<file path="src/rtl/pipeline_mem_to_wb_skid_register.sv">
// MEM->WB pipeline register with a valid/ready handshake and a 2-entry skid buffer.
// The head (main) entry drives every output; the skid entry only catches one extra accept.
module pipeline_mem_to_wb_skid_register #(
  parameter int DATA_WIDTH     = 32,
  parameter int ADDR_WIDTH     = 5,
  parameter int COUNT_WIDTH    = 16,
  parameter bit ZERO_REG_GUARD = 1'b1
) (
  input  logic                   clock,
  input  logic                   reset,
  input  logic                   flush,
  input  logic                   in_valid,
  output logic                   in_ready,
  input  logic [ADDR_WIDTH-1:0]  rd_write_address_in,
  input  logic                   rd_select_in,
  input  logic                   rd_write_enable_in,
  input  logic [DATA_WIDTH-1:0]  alu_result_in,
  input  logic [DATA_WIDTH-1:0]  dmem_data_in,
  output logic                   out_valid,
  input  logic                   out_ready,
  output logic [ADDR_WIDTH-1:0]  rd_write_address_out,
  output logic                   rd_select_out,
  output logic                   rd_write_enable_out,
  output logic [DATA_WIDTH-1:0]  alu_result_out,
  output logic [DATA_WIDTH-1:0]  dmem_data_out,
  output logic [DATA_WIDTH-1:0]  wb_data_out,
  output logic [1:0]             occupancy,
  output logic [COUNT_WIDTH-1:0] retire_count
);

  typedef enum logic [1:0] {
    S_EMPTY = 2'd0,
    S_ONE   = 2'd1,
    S_FULL  = 2'd2
  } state_t;

  state_t                 r_state;
  state_t                 w_state_next;

  logic [ADDR_WIDTH-1:0]  r_main_addr;
  logic                   r_main_sel;
  logic                   r_main_en;
  logic [DATA_WIDTH-1:0]  r_main_alu;
  logic [DATA_WIDTH-1:0]  r_main_dmem;

  logic [ADDR_WIDTH-1:0]  r_skid_addr;
  logic                   r_skid_sel;
  logic                   r_skid_en;
  logic [DATA_WIDTH-1:0]  r_skid_alu;
  logic [DATA_WIDTH-1:0]  r_skid_dmem;

  logic [COUNT_WIDTH-1:0] r_retire_count;

  logic                   w_in_ready;
  logic                   w_out_valid;
  logic [1:0]             w_occupancy;
  logic                   w_accept;
  logic                   w_pop;
  logic                   w_load_main_from_in;
  logic                   w_load_main_from_skid;
  logic                   w_load_skid;
  logic                   w_addr_is_zero;

  // Handshake flags decode registered state only, so out_ready never reaches in_ready.
  always_comb begin
    w_in_ready  = 1'b1;
    w_out_valid = 1'b0;
    w_occupancy = 2'd0;
    case (r_state)
      S_EMPTY: begin
        w_in_ready  = 1'b1;
        w_out_valid = 1'b0;
        w_occupancy = 2'd0;
      end
      S_ONE: begin
        w_in_ready  = 1'b1;
        w_out_valid = 1'b1;
        w_occupancy = 2'd1;
      end
      S_FULL: begin
        w_in_ready  = 1'b0;
        w_out_valid = 1'b1;
        w_occupancy = 2'd2;
      end
      default: begin
        w_in_ready  = 1'b1;
        w_out_valid = 1'b0;
        w_occupancy = 2'd0;
      end
    endcase
  end

  assign w_accept = in_valid & w_in_ready;
  assign w_pop    = w_out_valid & out_ready;

  // Next-state and payload-load decisions; flush overrides every transition.
  always_comb begin
    w_state_next          = r_state;
    w_load_main_from_in   = 1'b0;
    w_load_main_from_skid = 1'b0;
    w_load_skid           = 1'b0;
    if (flush) begin
      w_state_next = S_EMPTY;
    end else begin
      case (r_state)
        S_EMPTY: begin
          if (w_accept) begin
            w_state_next        = S_ONE;
            w_load_main_from_in = 1'b1;
          end else begin
            w_state_next = S_EMPTY;
          end
        end
        S_ONE: begin
          if (w_accept && w_pop) begin
            w_state_next        = S_ONE;
            w_load_main_from_in = 1'b1;
          end else if (w_accept) begin
            w_state_next = S_FULL;
            w_load_skid  = 1'b1;
          end else if (w_pop) begin
            w_state_next = S_EMPTY;
          end else begin
            w_state_next = S_ONE;
          end
        end
        S_FULL: begin
          if (w_pop) begin
            w_state_next          = S_ONE;
            w_load_main_from_skid = 1'b1;
          end else begin
            w_state_next = S_FULL;
          end
        end
        default: begin
          w_state_next = S_EMPTY;
        end
      endcase
    end
  end

  // State register.
  always_ff @(posedge clock or posedge reset) begin
    if (reset) begin
      r_state <= S_EMPTY;
    end else begin
      r_state <= w_state_next;
    end
  end

  // Head entry: refilled from the input or promoted from the skid slot.
  always_ff @(posedge clock or posedge reset) begin
    if (reset) begin
      r_main_addr <= {ADDR_WIDTH{1'b0}};
      r_main_sel  <= 1'b0;
      r_main_en   <= 1'b0;
      r_main_alu  <= {DATA_WIDTH{1'b0}};
      r_main_dmem <= {DATA_WIDTH{1'b0}};
    end else if (w_load_main_from_in) begin
      r_main_addr <= rd_write_address_in;
      r_main_sel  <= rd_select_in;
      r_main_en   <= rd_write_enable_in;
      r_main_alu  <= alu_result_in;
      r_main_dmem <= dmem_data_in;
    end else if (w_load_main_from_skid) begin
      r_main_addr <= r_skid_addr;
      r_main_sel  <= r_skid_sel;
      r_main_en   <= r_skid_en;
      r_main_alu  <= r_skid_alu;
      r_main_dmem <= r_skid_dmem;
    end else begin
      r_main_addr <= r_main_addr;
      r_main_sel  <= r_main_sel;
      r_main_en   <= r_main_en;
      r_main_alu  <= r_main_alu;
      r_main_dmem <= r_main_dmem;
    end
  end

  // Skid entry: captures the second arrival while the head is stalled.
  always_ff @(posedge clock or posedge reset) begin
    if (reset) begin
      r_skid_addr <= {ADDR_WIDTH{1'b0}};
      r_skid_sel  <= 1'b0;
      r_skid_en   <= 1'b0;
      r_skid_alu  <= {DATA_WIDTH{1'b0}};
      r_skid_dmem <= {DATA_WIDTH{1'b0}};
    end else if (w_load_skid) begin
      r_skid_addr <= rd_write_address_in;
      r_skid_sel  <= rd_select_in;
      r_skid_en   <= rd_write_enable_in;
      r_skid_alu  <= alu_result_in;
      r_skid_dmem <= dmem_data_in;
    end else begin
      r_skid_addr <= r_skid_addr;
      r_skid_sel  <= r_skid_sel;
      r_skid_en   <= r_skid_en;
      r_skid_alu  <= r_skid_alu;
      r_skid_dmem <= r_skid_dmem;
    end
  end

  // Retire counter: a pop still counts during flush because the consumer already took it.
  always_ff @(posedge clock or posedge reset) begin
    if (reset) begin
      r_retire_count <= {COUNT_WIDTH{1'b0}};
    end else if (w_pop) begin
      r_retire_count <= r_retire_count + {{(COUNT_WIDTH-1){1'b0}}, 1'b1};
    end else begin
      r_retire_count <= r_retire_count;
    end
  end

  assign w_addr_is_zero = (r_main_addr == {ADDR_WIDTH{1'b0}});

  assign in_ready             = w_in_ready;
  assign out_valid            = w_out_valid;
  assign occupancy            = w_occupancy;
  assign retire_count         = r_retire_count;
  assign rd_write_address_out = r_main_addr;
  assign rd_select_out        = r_main_sel;
  assign alu_result_out       = r_main_alu;
  assign dmem_data_out        = r_main_dmem;
  assign wb_data_out          = r_main_sel ? r_main_dmem : r_main_alu;
  assign rd_write_enable_out  = w_out_valid & r_main_en & ~(ZERO_REG_GUARD & w_addr_is_zero);

endmodule

</file>
<file path="config.mk">
export PLATFORM = asap7
export DESIGN_NAME = pipeline_mem_to_wb_skid_register
export DESIGN_NICKNAME = d
export VERILOG_FILES = /design/src/rtl/pipeline_mem_to_wb_skid_register.sv
export SDC_FILE = /design/constraint.sdc
export NUM_CORES = 1
export LEC_CHECK = 0
export ABC_AREA = 1
export BUFFER_PORTS_ARGS = -buffer_cell BUFx2_ASAP7_75t_R
export CAP_MARGIN = 40
export CORE_ASPECT_RATIO = 0.9
export CORE_MARGIN = 2
export CORE_UTILIZATION = 38
export CORNER = BC
export CTS_CLUSTER_SIZE = 28
export DETAILED_ROUTE_END_ITERATION = 7
export PLACE_DENSITY = 0.7
export SYNTH_ARGS = -nofsm -noshare
export SYNTH_HDL_FRONTEND = slang
export SYNTH_SLANG_ARGS = --single-unit
</file>
<file path="constraint.sdc">
# times in ps, capacitances in fF
create_clock -name clock -period 320 [get_ports clock]
set_input_delay 16 -clock clock [delete_from_list [all_inputs] [get_ports clock]]
set_output_delay 16 -clock clock [all_outputs]
set_load 5 [all_outputs]
</file>
---- Word-level counts from Yosys, hierarchy flattened ----
Index checks and enable logic that the tools add are counted.
storage, ports and cells
  register bits ........................... 160
  input port bits ......................... 76
  output and inout port bits .............. 123
  logic and storage cells ................. 56
cells by class
  add/subtract/negate cells ............... 1
  equal/unequal tests ..................... 2
  multiplexer cells ....................... 31
  bitwise logic cells ..................... 5
  reduce and logical (&&, ||, !) cells .... 5
operators with widths
  kind                                                             count
  32-bit 2-to-1 mux                                                5
  1-bit 2-to-1 mux                                                 17
  16-bit by 1-bit adder with 16-bit output, second input constant  1
  5-bit 2-to-1 mux                                                 2
  2-bit 2-to-1 mux                                                 4
  2-bit one-hot mux with 3 select lines                            1
  5-bit logical NOT                                                1
  1-bit bitwise AND                                                4
  2-bit one-hot mux with 2 select lines                            1
  2-bit by 1-bit == test with 1-bit output, second input constant  1
  2-bit == test, second input constant                             1
  2-bit logical NOT                                                1
  1-bit one-hot mux with 2 select lines                            1
  2-bit nonzero test                                               1
  2-bit OR reduction                                               1
  1-bit logical AND                                                1
  1-bit NOT                                                        1

---- Depth between registers and ports, before layout ----
Gate-level depths: netlist of run 1.
  depth after elaboration ................. 9
  gate-level depth with buffers ........... 8
  depth with buffers taken out ............ 6

---- Least setup slack after synthesis of run 1 ----
Ideal clock, no wire load.
  kind .................................... register to register
  from .................................... register r_state[1]
  to ...................................... register r_main_alu[30] (netlist: alu_result_out[30])
  setup time .............................. 15.1 ps
  arrival time ............................ 178.0 ps
  data required time ...................... 304.9 ps
  slack ................................... 126.9 ps
  cell stages (with the launch flop) ...... 9
  buffers on the path ..................... 2
  clock period less this slack ............ 193.1 ps
  path through ............................ DFFASRHQNx1 -> NAND2x1 -> NOR2x1 -> AND2x2 -> BUFx2 -> NOR2x2 -> BUFx3 -> NAND2x1 -> OAI21x1
between the ends
  word-level cells in the longest chain between the ends .. 9
  elaborated cells between the ends (all ways) .. 18
ends and longest elaborated chain
  what                                                                       line     text
  start: declaration                                                         37       state_t r_state;
  start signal: assignment                                                   147      r_state <= w_state_next;
  2-bit == test or 2-bit by 1-bit == test with 1-bit output (tied branches)  69, 105
  2-bit OR reduction (no line)                                               n/a
  1-bit 2-to-1 mux                                                           69       case (r_state)
  1-bit bitwise AND                                                          94       assign w_pop = w_out_valid & out_ready;
  1-bit logical AND                                                          115      if (w_accept && w_pop) begin
  1-bit 2-to-1 mux                                                           115
  1-bit one-hot mux with 2 select lines                                      105      case (r_state)
  1-bit 2-to-1 mux                                                           102      if (flush) begin
  32-bit 2-to-1 mux or 2-bit nonzero test (tied branches)                    n/a
  end signal: assignment                                                     157      r_main_alu <= {DATA_WIDTH{1'b0}};
  end signal: assignment                                                     163      r_main_alu <= alu_result_in;
  end signal: assignment                                                     169      r_main_alu <= r_skid_alu;
  end: declaration                                                           43       logic [DATA_WIDTH-1:0] r_main_alu;
Several ways; a longest one is shown, not always the timed one.
A chain may end at the register's enable or synchronous reset.

---- Worst setup path after layout of run 1 ----
  from .................................... register r_main_sel (netlist: rd_select_out)
  to ...................................... output port wb_data_out[16]
between the ends
  word-level cells in the longest chain between the ends .. 1
ends and longest elaborated chain
  what                      line  text
  start: declaration        41    logic r_main_sel;
  start signal: assignment  161   r_main_sel <= rd_select_in;
  start signal: assignment  167   r_main_sel <= r_skid_sel;
  start signal: assignment  173   r_main_sel <= r_main_sel;
  32-bit 2-to-1 mux         224   assign wb_data_out = r_main_sel ? r_main_dmem : r_main_alu;
  end: declaration          26    output logic [DATA_WIDTH-1:0] wb_data_out,
Every way passes these cells.

==> metrics.md, run 1 <==
| Metric | Value |
|---|---|
| CP Max Fanout | 65 |
| Final hold vios | 0 |
| Resize count post-CTS | 0 |
| Vias/cell | 6.300 |
| Worst slew margin | between 50% and 60% |
| Hold Path Class | in -> reg |
| Root buf cell | BUFx4 |
| Largest net degree at the start of global routing | 72 |
| Worst EP arrival | 224 ps |
| WL final | about 3400 um |
| Drt wl/cell | 2.034 um |
| Hold buffer count at cts | ~180 |
| Sink Count | 160 |
| Worst Max-Slew Pin Slew | between 100 and 150 ps |
| Critical path's top delay family | buffers and inverters |
| Multi-input combinational cell area | 56.35 um^2 |
| Area contributors post-synth | DFFASRHQNx1 46%, NOR2x1 8.5%, INVx1 7.9%, AO21x1 6.9%, OAI21x1 6.7% |
| Final setup fails | 0 |
| # IOs | just under 200 |
| Total CTS buffers | 17 |
| Worst endpoint required time | 304 ps |
| Ant. Diodes | 0 |
| Largest area contributor in the netlist | DFFASRHQNx1 |
| Full die area | 513.0 um^2 |
| Placer congestion estimate | 0.5891 |
| Max-cap violations | 0 |
| RSZ-0062 raised after global routing | no |
| Post-Layout Cell Count | around 1700 |
| Synthesized instance count | 1039 |
| HPWL after detailed placement | 2478 um |
| PortBufs | 198 |
| Post-route cell area | 173.7 um^2 |
| Final Cycle Share | 75.01% |
| CTS tree | built |
| DR vias | between 10000 and 15000 |
| Status | complete, no violations |
| Clock slew at reported path FFs | 17 ps |
| Highest clock rate | 4.166 GHz |
| GRT Total Usage | 8.138% |
| Sequential area share after synthesis | 45.92% |
| Critical Path, Cell by Cell | BUFx6f > NOR2x1 > AO21x1 > BUFx2 |
| Post-route minimum period | around 240 ps |
| Initial core utilization | 39.11% |
| Synth Area per Inst | around 0.13 um^2 |
| Critical path class | reg -> out |
| Cell count after placement | 1481 |
| Power density cells | 15490 nW/um^2 |
| LEAKAGE | 82.92 nW |
| 1st-pass router iterations | 4 |
| Area Growth Syn to Fin | 31.47% |
| Crit path buf inv count | 2 |
| Fin. max-slew vios | 0 |
| Cell variety after synth | 22 |
| DIE WIDTH | 23.65 um |
| Final setup TNS | 0 ps |
| Syn. warnings | 1 |
| CP peak stage delay | roughly 43 ps |
| Number of global-route vias before repair | 9885 |
| Post-Syn Area | 132.1 um^2 |
| CP max-delay cell | DFFASRHQNx1 |
| Row count | 64 |
| Max IR drop VDD | 5.405 mV |
| Synth Register Bits | 160 |
| Worst setup EP type | primary output |
| Register area | ~60 um^2 |
| Postcts setup bufs | 0 |
| Clock latency on the worst-skew pair | 66 ps |
| Fillers | 1788 |
| Placed inst area | 155.4 um^2 |
| Net count, final | approximately 1600 |
| Max Root-Sink Buffers | 2 |
| Fraction of layout cells with a size suffix above 1 | 29.03% |
| Antenna viol nets, final | 0 |
| DRC viols | 0 |
| H-tree Lvls | 4 |
| Startpoint types | register |
| Die Y | 21.69 um |
| Global route overflow | 0 |
| Initial DRC Count | 289 |
| Skew final | around 5.0 ps |
| Core area | 337.8 um^2 |
| Share of the synthesized area in the top cell type | 45.92% |
| First-pass GRT wire length | 5384 um |
[worst paths after layout]
kind | start | to | slack [ps] | cells past startpoint
min in group asynchronous | reset | alu_result_out[4] | 3 | 5
max in group asynchronous | reset | dmem_data_out[12] | 234 | 6
worst max register to register | r_state[1] | dmem_data_out[3] | 86 | 7
worst min register to register | retire_count[3] | retire_count[3] | 45 | 1
worst min-delay path | rd_write_address_in[2] | rd_write_address_out[2] | 3 | 6
worst max-delay path | rd_select_out | wb_data_out[16] | 80 | 4
[cell usage after synthesis, drive strengths merged]
master     number
TIEHI           1
INV           240
DFFASRHQN     160
OAI21          76
AND4            1
OA22            1
BUF            61
NOR3            2
AO21          104
AND3           73
NAND2          97
OA21            3
XOR2           12
OR5             1
NOR2          130
AOI21          74
AO32            1
AND2            2
[cells by family (layout without fill, tap and decap cells)]
kind of cell | after synthesis | in the layout | share of synthesized area (%)
buffers and inverters | 301 | 667 | 11.45
DFF | 160 | 160 | 45.92
other | 1 | 160 | 0.03311
AOI/OAI and AO/OA | 259 | 259 | 20.56
and+or+nand+nor | 306 | 306 | 20.58
xor gates and xnor gates | 12 | 12 | 1.457
[placed cells by master (no fill, tap or decap), drive strengths merged, types with 2 or more instances in the layout]
cell	count
OA21	3
AOI21	74
AO21	104
AND3	73
XOR2	12
NAND2	97
TIEHI	160
NOR2	130
DFFASRHQN	160
BUF	417
NOR3	2
OAI21	76
INV	250
AND2	2
[power by group]
group          switching, mW  internal (mW)  total (mW)
clock                  0.315          0.398       0.713
sequential            0.0763          0.862       0.938
combinational          0.659          0.380        1.04
total                   1.05           1.64        2.69
[per-layer routing]
layer  vias up  wire (um)  global-route usage, %  share of wire, %
M7           -          0                      0                 0
M6           0          0                      0                 0
M5           0        167                  2.659               4.9
M4         174        287                  2.151               8.3
M3         605       1758                  17.15                51
M2        5847       1228                  17.54                36
M1        4033          -                      -                 -
[flip-flops by register name (all words and copies together), names as in the netlist, 2 cells and up]
register and flops:
r_skid_alu 32, retire_count 16, rd_write_address_out 5, alu_result_out 32, dmem_data_out 32, r_skid_addr 5, r_state 2, r_skid_dmem 32
[stage by stage]
step / total power, mW / util [%] / hold slack (ps) / setup slack (ps)
3_5_place_dp: 1.946 / 45.99 / 28.10 / 98.60
2_1_floorplan: 1.707 / - / 10.03 / 3.624
3_3_place_gp: 1.936 / 45.80 / 27.62 / 99.31
6_report: 2.691 / 51.41 / 3.021 / 79.98
5_1_grt: 2.773 / 51.41 / 0.1242 / 72.95
4_1_cts: 2.703 / 51.39 / 0.01447 / 83.72
[final cells by class]
type	count	area share [%]
flip-flops and latches	160	34.93
well taps	128	2.149
clock buffers	21	2.477
multi-input cells	577	32.45
repair buffers	396	17.38
tie cells	160	4.030
inverters	240	6.078
clock inverters	10	0.5121
[worst min-delay path, delay by kind of cell]
kind                   cells  cell delay, ps
AO/OA/AOI/OAI              1               7
buffers and inverters      4              40
AND/OR/NAND/NOR            1              19
No activity file was read; power rests on OpenSTA's default activity.
==> inputs of run 2 (changes only) <==
- clock period: 320 -> 200 ps (I/O delays scaled with it)
==> run 2 against run 1 <==
Against the previous run:
- the run now ends with negative setup slack unresolved
- hold slack improved by 0.28 ps
- first-iteration DRC count fell by 15%
- die area did not move
- routed wire length rose by 11%
- count of clock-buffer cells in the layout rose by 1
- non-clock buffer count rose by 117
- global-route usage rose by 0.58 points
- critical path depth rose by 1
- sequential power rose by 61%
- critical path type unchanged
==> metrics.md, run 2 (same netlist as run 1, synthesis figures left out) <==
| Metric | Value |
|---|---|
| Hold Path Class | in -> reg |
| Failing checks | negative setup slack |
| Worst slew margin | between 50% and 60% |
| WL M4 | around 370 um |
| Drt wl/cell | approximately 2.1 um |
| Register area | slightly above 60 um^2 |
| M3 routed WL | 1960 um |
| CP Max Fanout | 6 |
| Clock slew at reported path FFs | 14 ps |
| PortBufs | around 200 |
| LEAKAGE | approximately 97 nW |
| Root buf cell | BUFx4 |
| Vias/cell | 6.284 |
| Post-route cell area | 187.4 um^2 |
| Max Root-Sink Buffers | 2 |
| Global route overflow | 0 |
| Net count, final | 1746 |
| Sw Share | 38.68% |
| Initial DRC Count | ~250 |
| Total CTS buffers | 17 |
| Cell count after placement | between 1500 and 2000 |
| 1st-pass router iterations | 4 |
| Antenna viol nets, final | 0 |
| Placed inst area | roughly 160 um^2 |
| M2 WL | between 1000 and 1500 um |
| Max-cap violations | 0 |
| CTS tree | built |
| DRC viols | 0 |
| HPWL after detailed placement | 2585 um |
| Placer congestion estimate | 0.5872 |
| Multi-input combinational cell area | just under 60 um^2 |
| Core area | 337.8 um^2 |
| Fin worst setup slack | -9.680 ps |
| Fillers | 1706 |
| First-pass GRT wire length | 5709 um |
| WL final | 3810 um |
| DR vias | 11370 |
| Max IR drop VDD | 9.557 mV |
| DIE WIDTH | 23.65 um |
| Area Growth Syn to Fin | 41.83% |
| Clock Power Share | 24.7% |
| Full die area | around 510 um^2 |
| Worst Max-Slew Pin Slew | 139.8 ps |
| Startpoint types | register |
| M4 usage | 2.750% |
| Int Power | 2.725 mW |
| Post-route minimum period | ~210 ps |
| Sink Count | 160 |
| Largest net degree at the start of global routing | 73 |
| Final setup fails | 43 |
| H-tree Lvls | 4 |
| Most frequent cells in the layout | 416 x BUFx2, 234 x INVx1, 160 x DFFASRHQNx1, 160 x TIEHIx1, 105 x NOR2x1 |
| Grt M3 use | 18.37% |
| Clock latency on the worst-skew pair | 64 ps |
| Global routing usage on M2 | 18.27% |
| Busiest grt layer | M3 |
| Fraction of layout cells with a size suffix above 1 | between 30 and 40% |
| Power density cells | approximately 24000 nW/um^2 |
| # IOs | approximately 200 |
| Row count | between 60 and 70 |
| Skew final | 4.624 ps |
| Die Y | 21.69 um |
| Worst setup EP type | primary output |
| Initial core utilization | 39.11% |
| Final Cycle Share | 104.8% |
| Final hold vios | 0 |
| Fin. max-slew vios | 0 |
| Number of global-route vias before repair | 10560 |
| Worst endpoint required time | 190 ps |
| Commonest non-fill, non-tap cell in the layout | BUFx2 |
| Highest clock rate | 4.769 GHz |
| Switching power | 1.718 mW |
| Status | finished with violations |
| GRT Total Usage | 8.714% |
| Ant. Diodes | 0 |
| Reg power frac | between 30% and 40% |
| Worst EP arrival | 200 ps |
| RSZ-0062 raised after global routing | yes |
| Comb pwr share | 41.3% |
| Post-Layout Cell Count | about 1800 |
| Critical path class | reg -> out |
[run 2: critical path, cell delays in order (launching register included)]
cell and delay [ps]:
DFFASRHQNx1 47, BUFx6f 20, BUFx12f 16, NOR2x2 10, AO21x1 18, BUFx3 17
[run 2: power by group through the flow]
stage / combinational [mW] / clock [mW] / sequential [mW]
final: 1.83 / 1.10 / 1.51
after global routing: 1.91 / 1.14 / 1.52
after CTS: 1.82 / 1.11 / 1.51
after detailed placement: 1.60 / 0 / 1.52
after global placement: 1.60 / 0 / 1.52
after floorplan: 1.21 / 0 / 1.51
[run 2: final timing paths]
kind,startpoint,end,slack (ps),depth (start not counted)
max,rd_select_out,wb_data_out[14],-10,5
min,alu_result_in[14],alu_result_out[14],3,6
max reg2reg,r_state[1],dmem_data_out[21],-6,7
min reg2reg,retire_count[3],retire_count[3],46,1
max in group asynchronous,reset,r_main_en,127,6
min in group asynchronous,reset,r_skid_alu[27],6,6
[run 2: layout make-up]
cell class,instances,area share (%)
Timing Repair Buffer,513,22.62
Tie cell,160,3.735
Clock inverter,8,0.3424
Tap cell,128,1.992
Sequential cell,160,32.37
Inverter,240,5.673
Multi-Input combinational cell,578,30.96
Clock buffer,22,2.304
[run 2: layer usage]
| metal | part of all wire (%) | vias up |
|---|---|---|
| M1 | - | 4269 |
| M2 | 34 | 6141 |
| M3 | 51 | 763 |
| M4 | 9.8 | 192 |
| M5 | 4.7 | 2 |
| M6 | 0 | 0 |
| M7 | 0 | - |
[run 2: per-stage QoR]
stage	hold slack, ps	TNS [ps]	power [mW]	setup slack [ps]	utilization (%)
floorplan	4.029	0	2.723	6.921	-
CTS	0.2601	-219.8	4.435	-10.27	54.61
finish	3.306	-265.7	4.443	-9.680	55.46
global placement	21.79	0	3.114	10.43	46.76
detailed placement	21.86	0	3.126	9.372	46.76
global route	0.4551	-514.7	4.573	-17.35	55.46
[run 2: what timing repair did]
action                     4_1_cts  5_1_grt
resized for setup               79       28
gates cloned                     6        4
setup buffers                    4       10
hold endpoints to repair       189        3
pin swaps                        1       12
setup endpoints to repair       35      133
hold buffers                   248        3
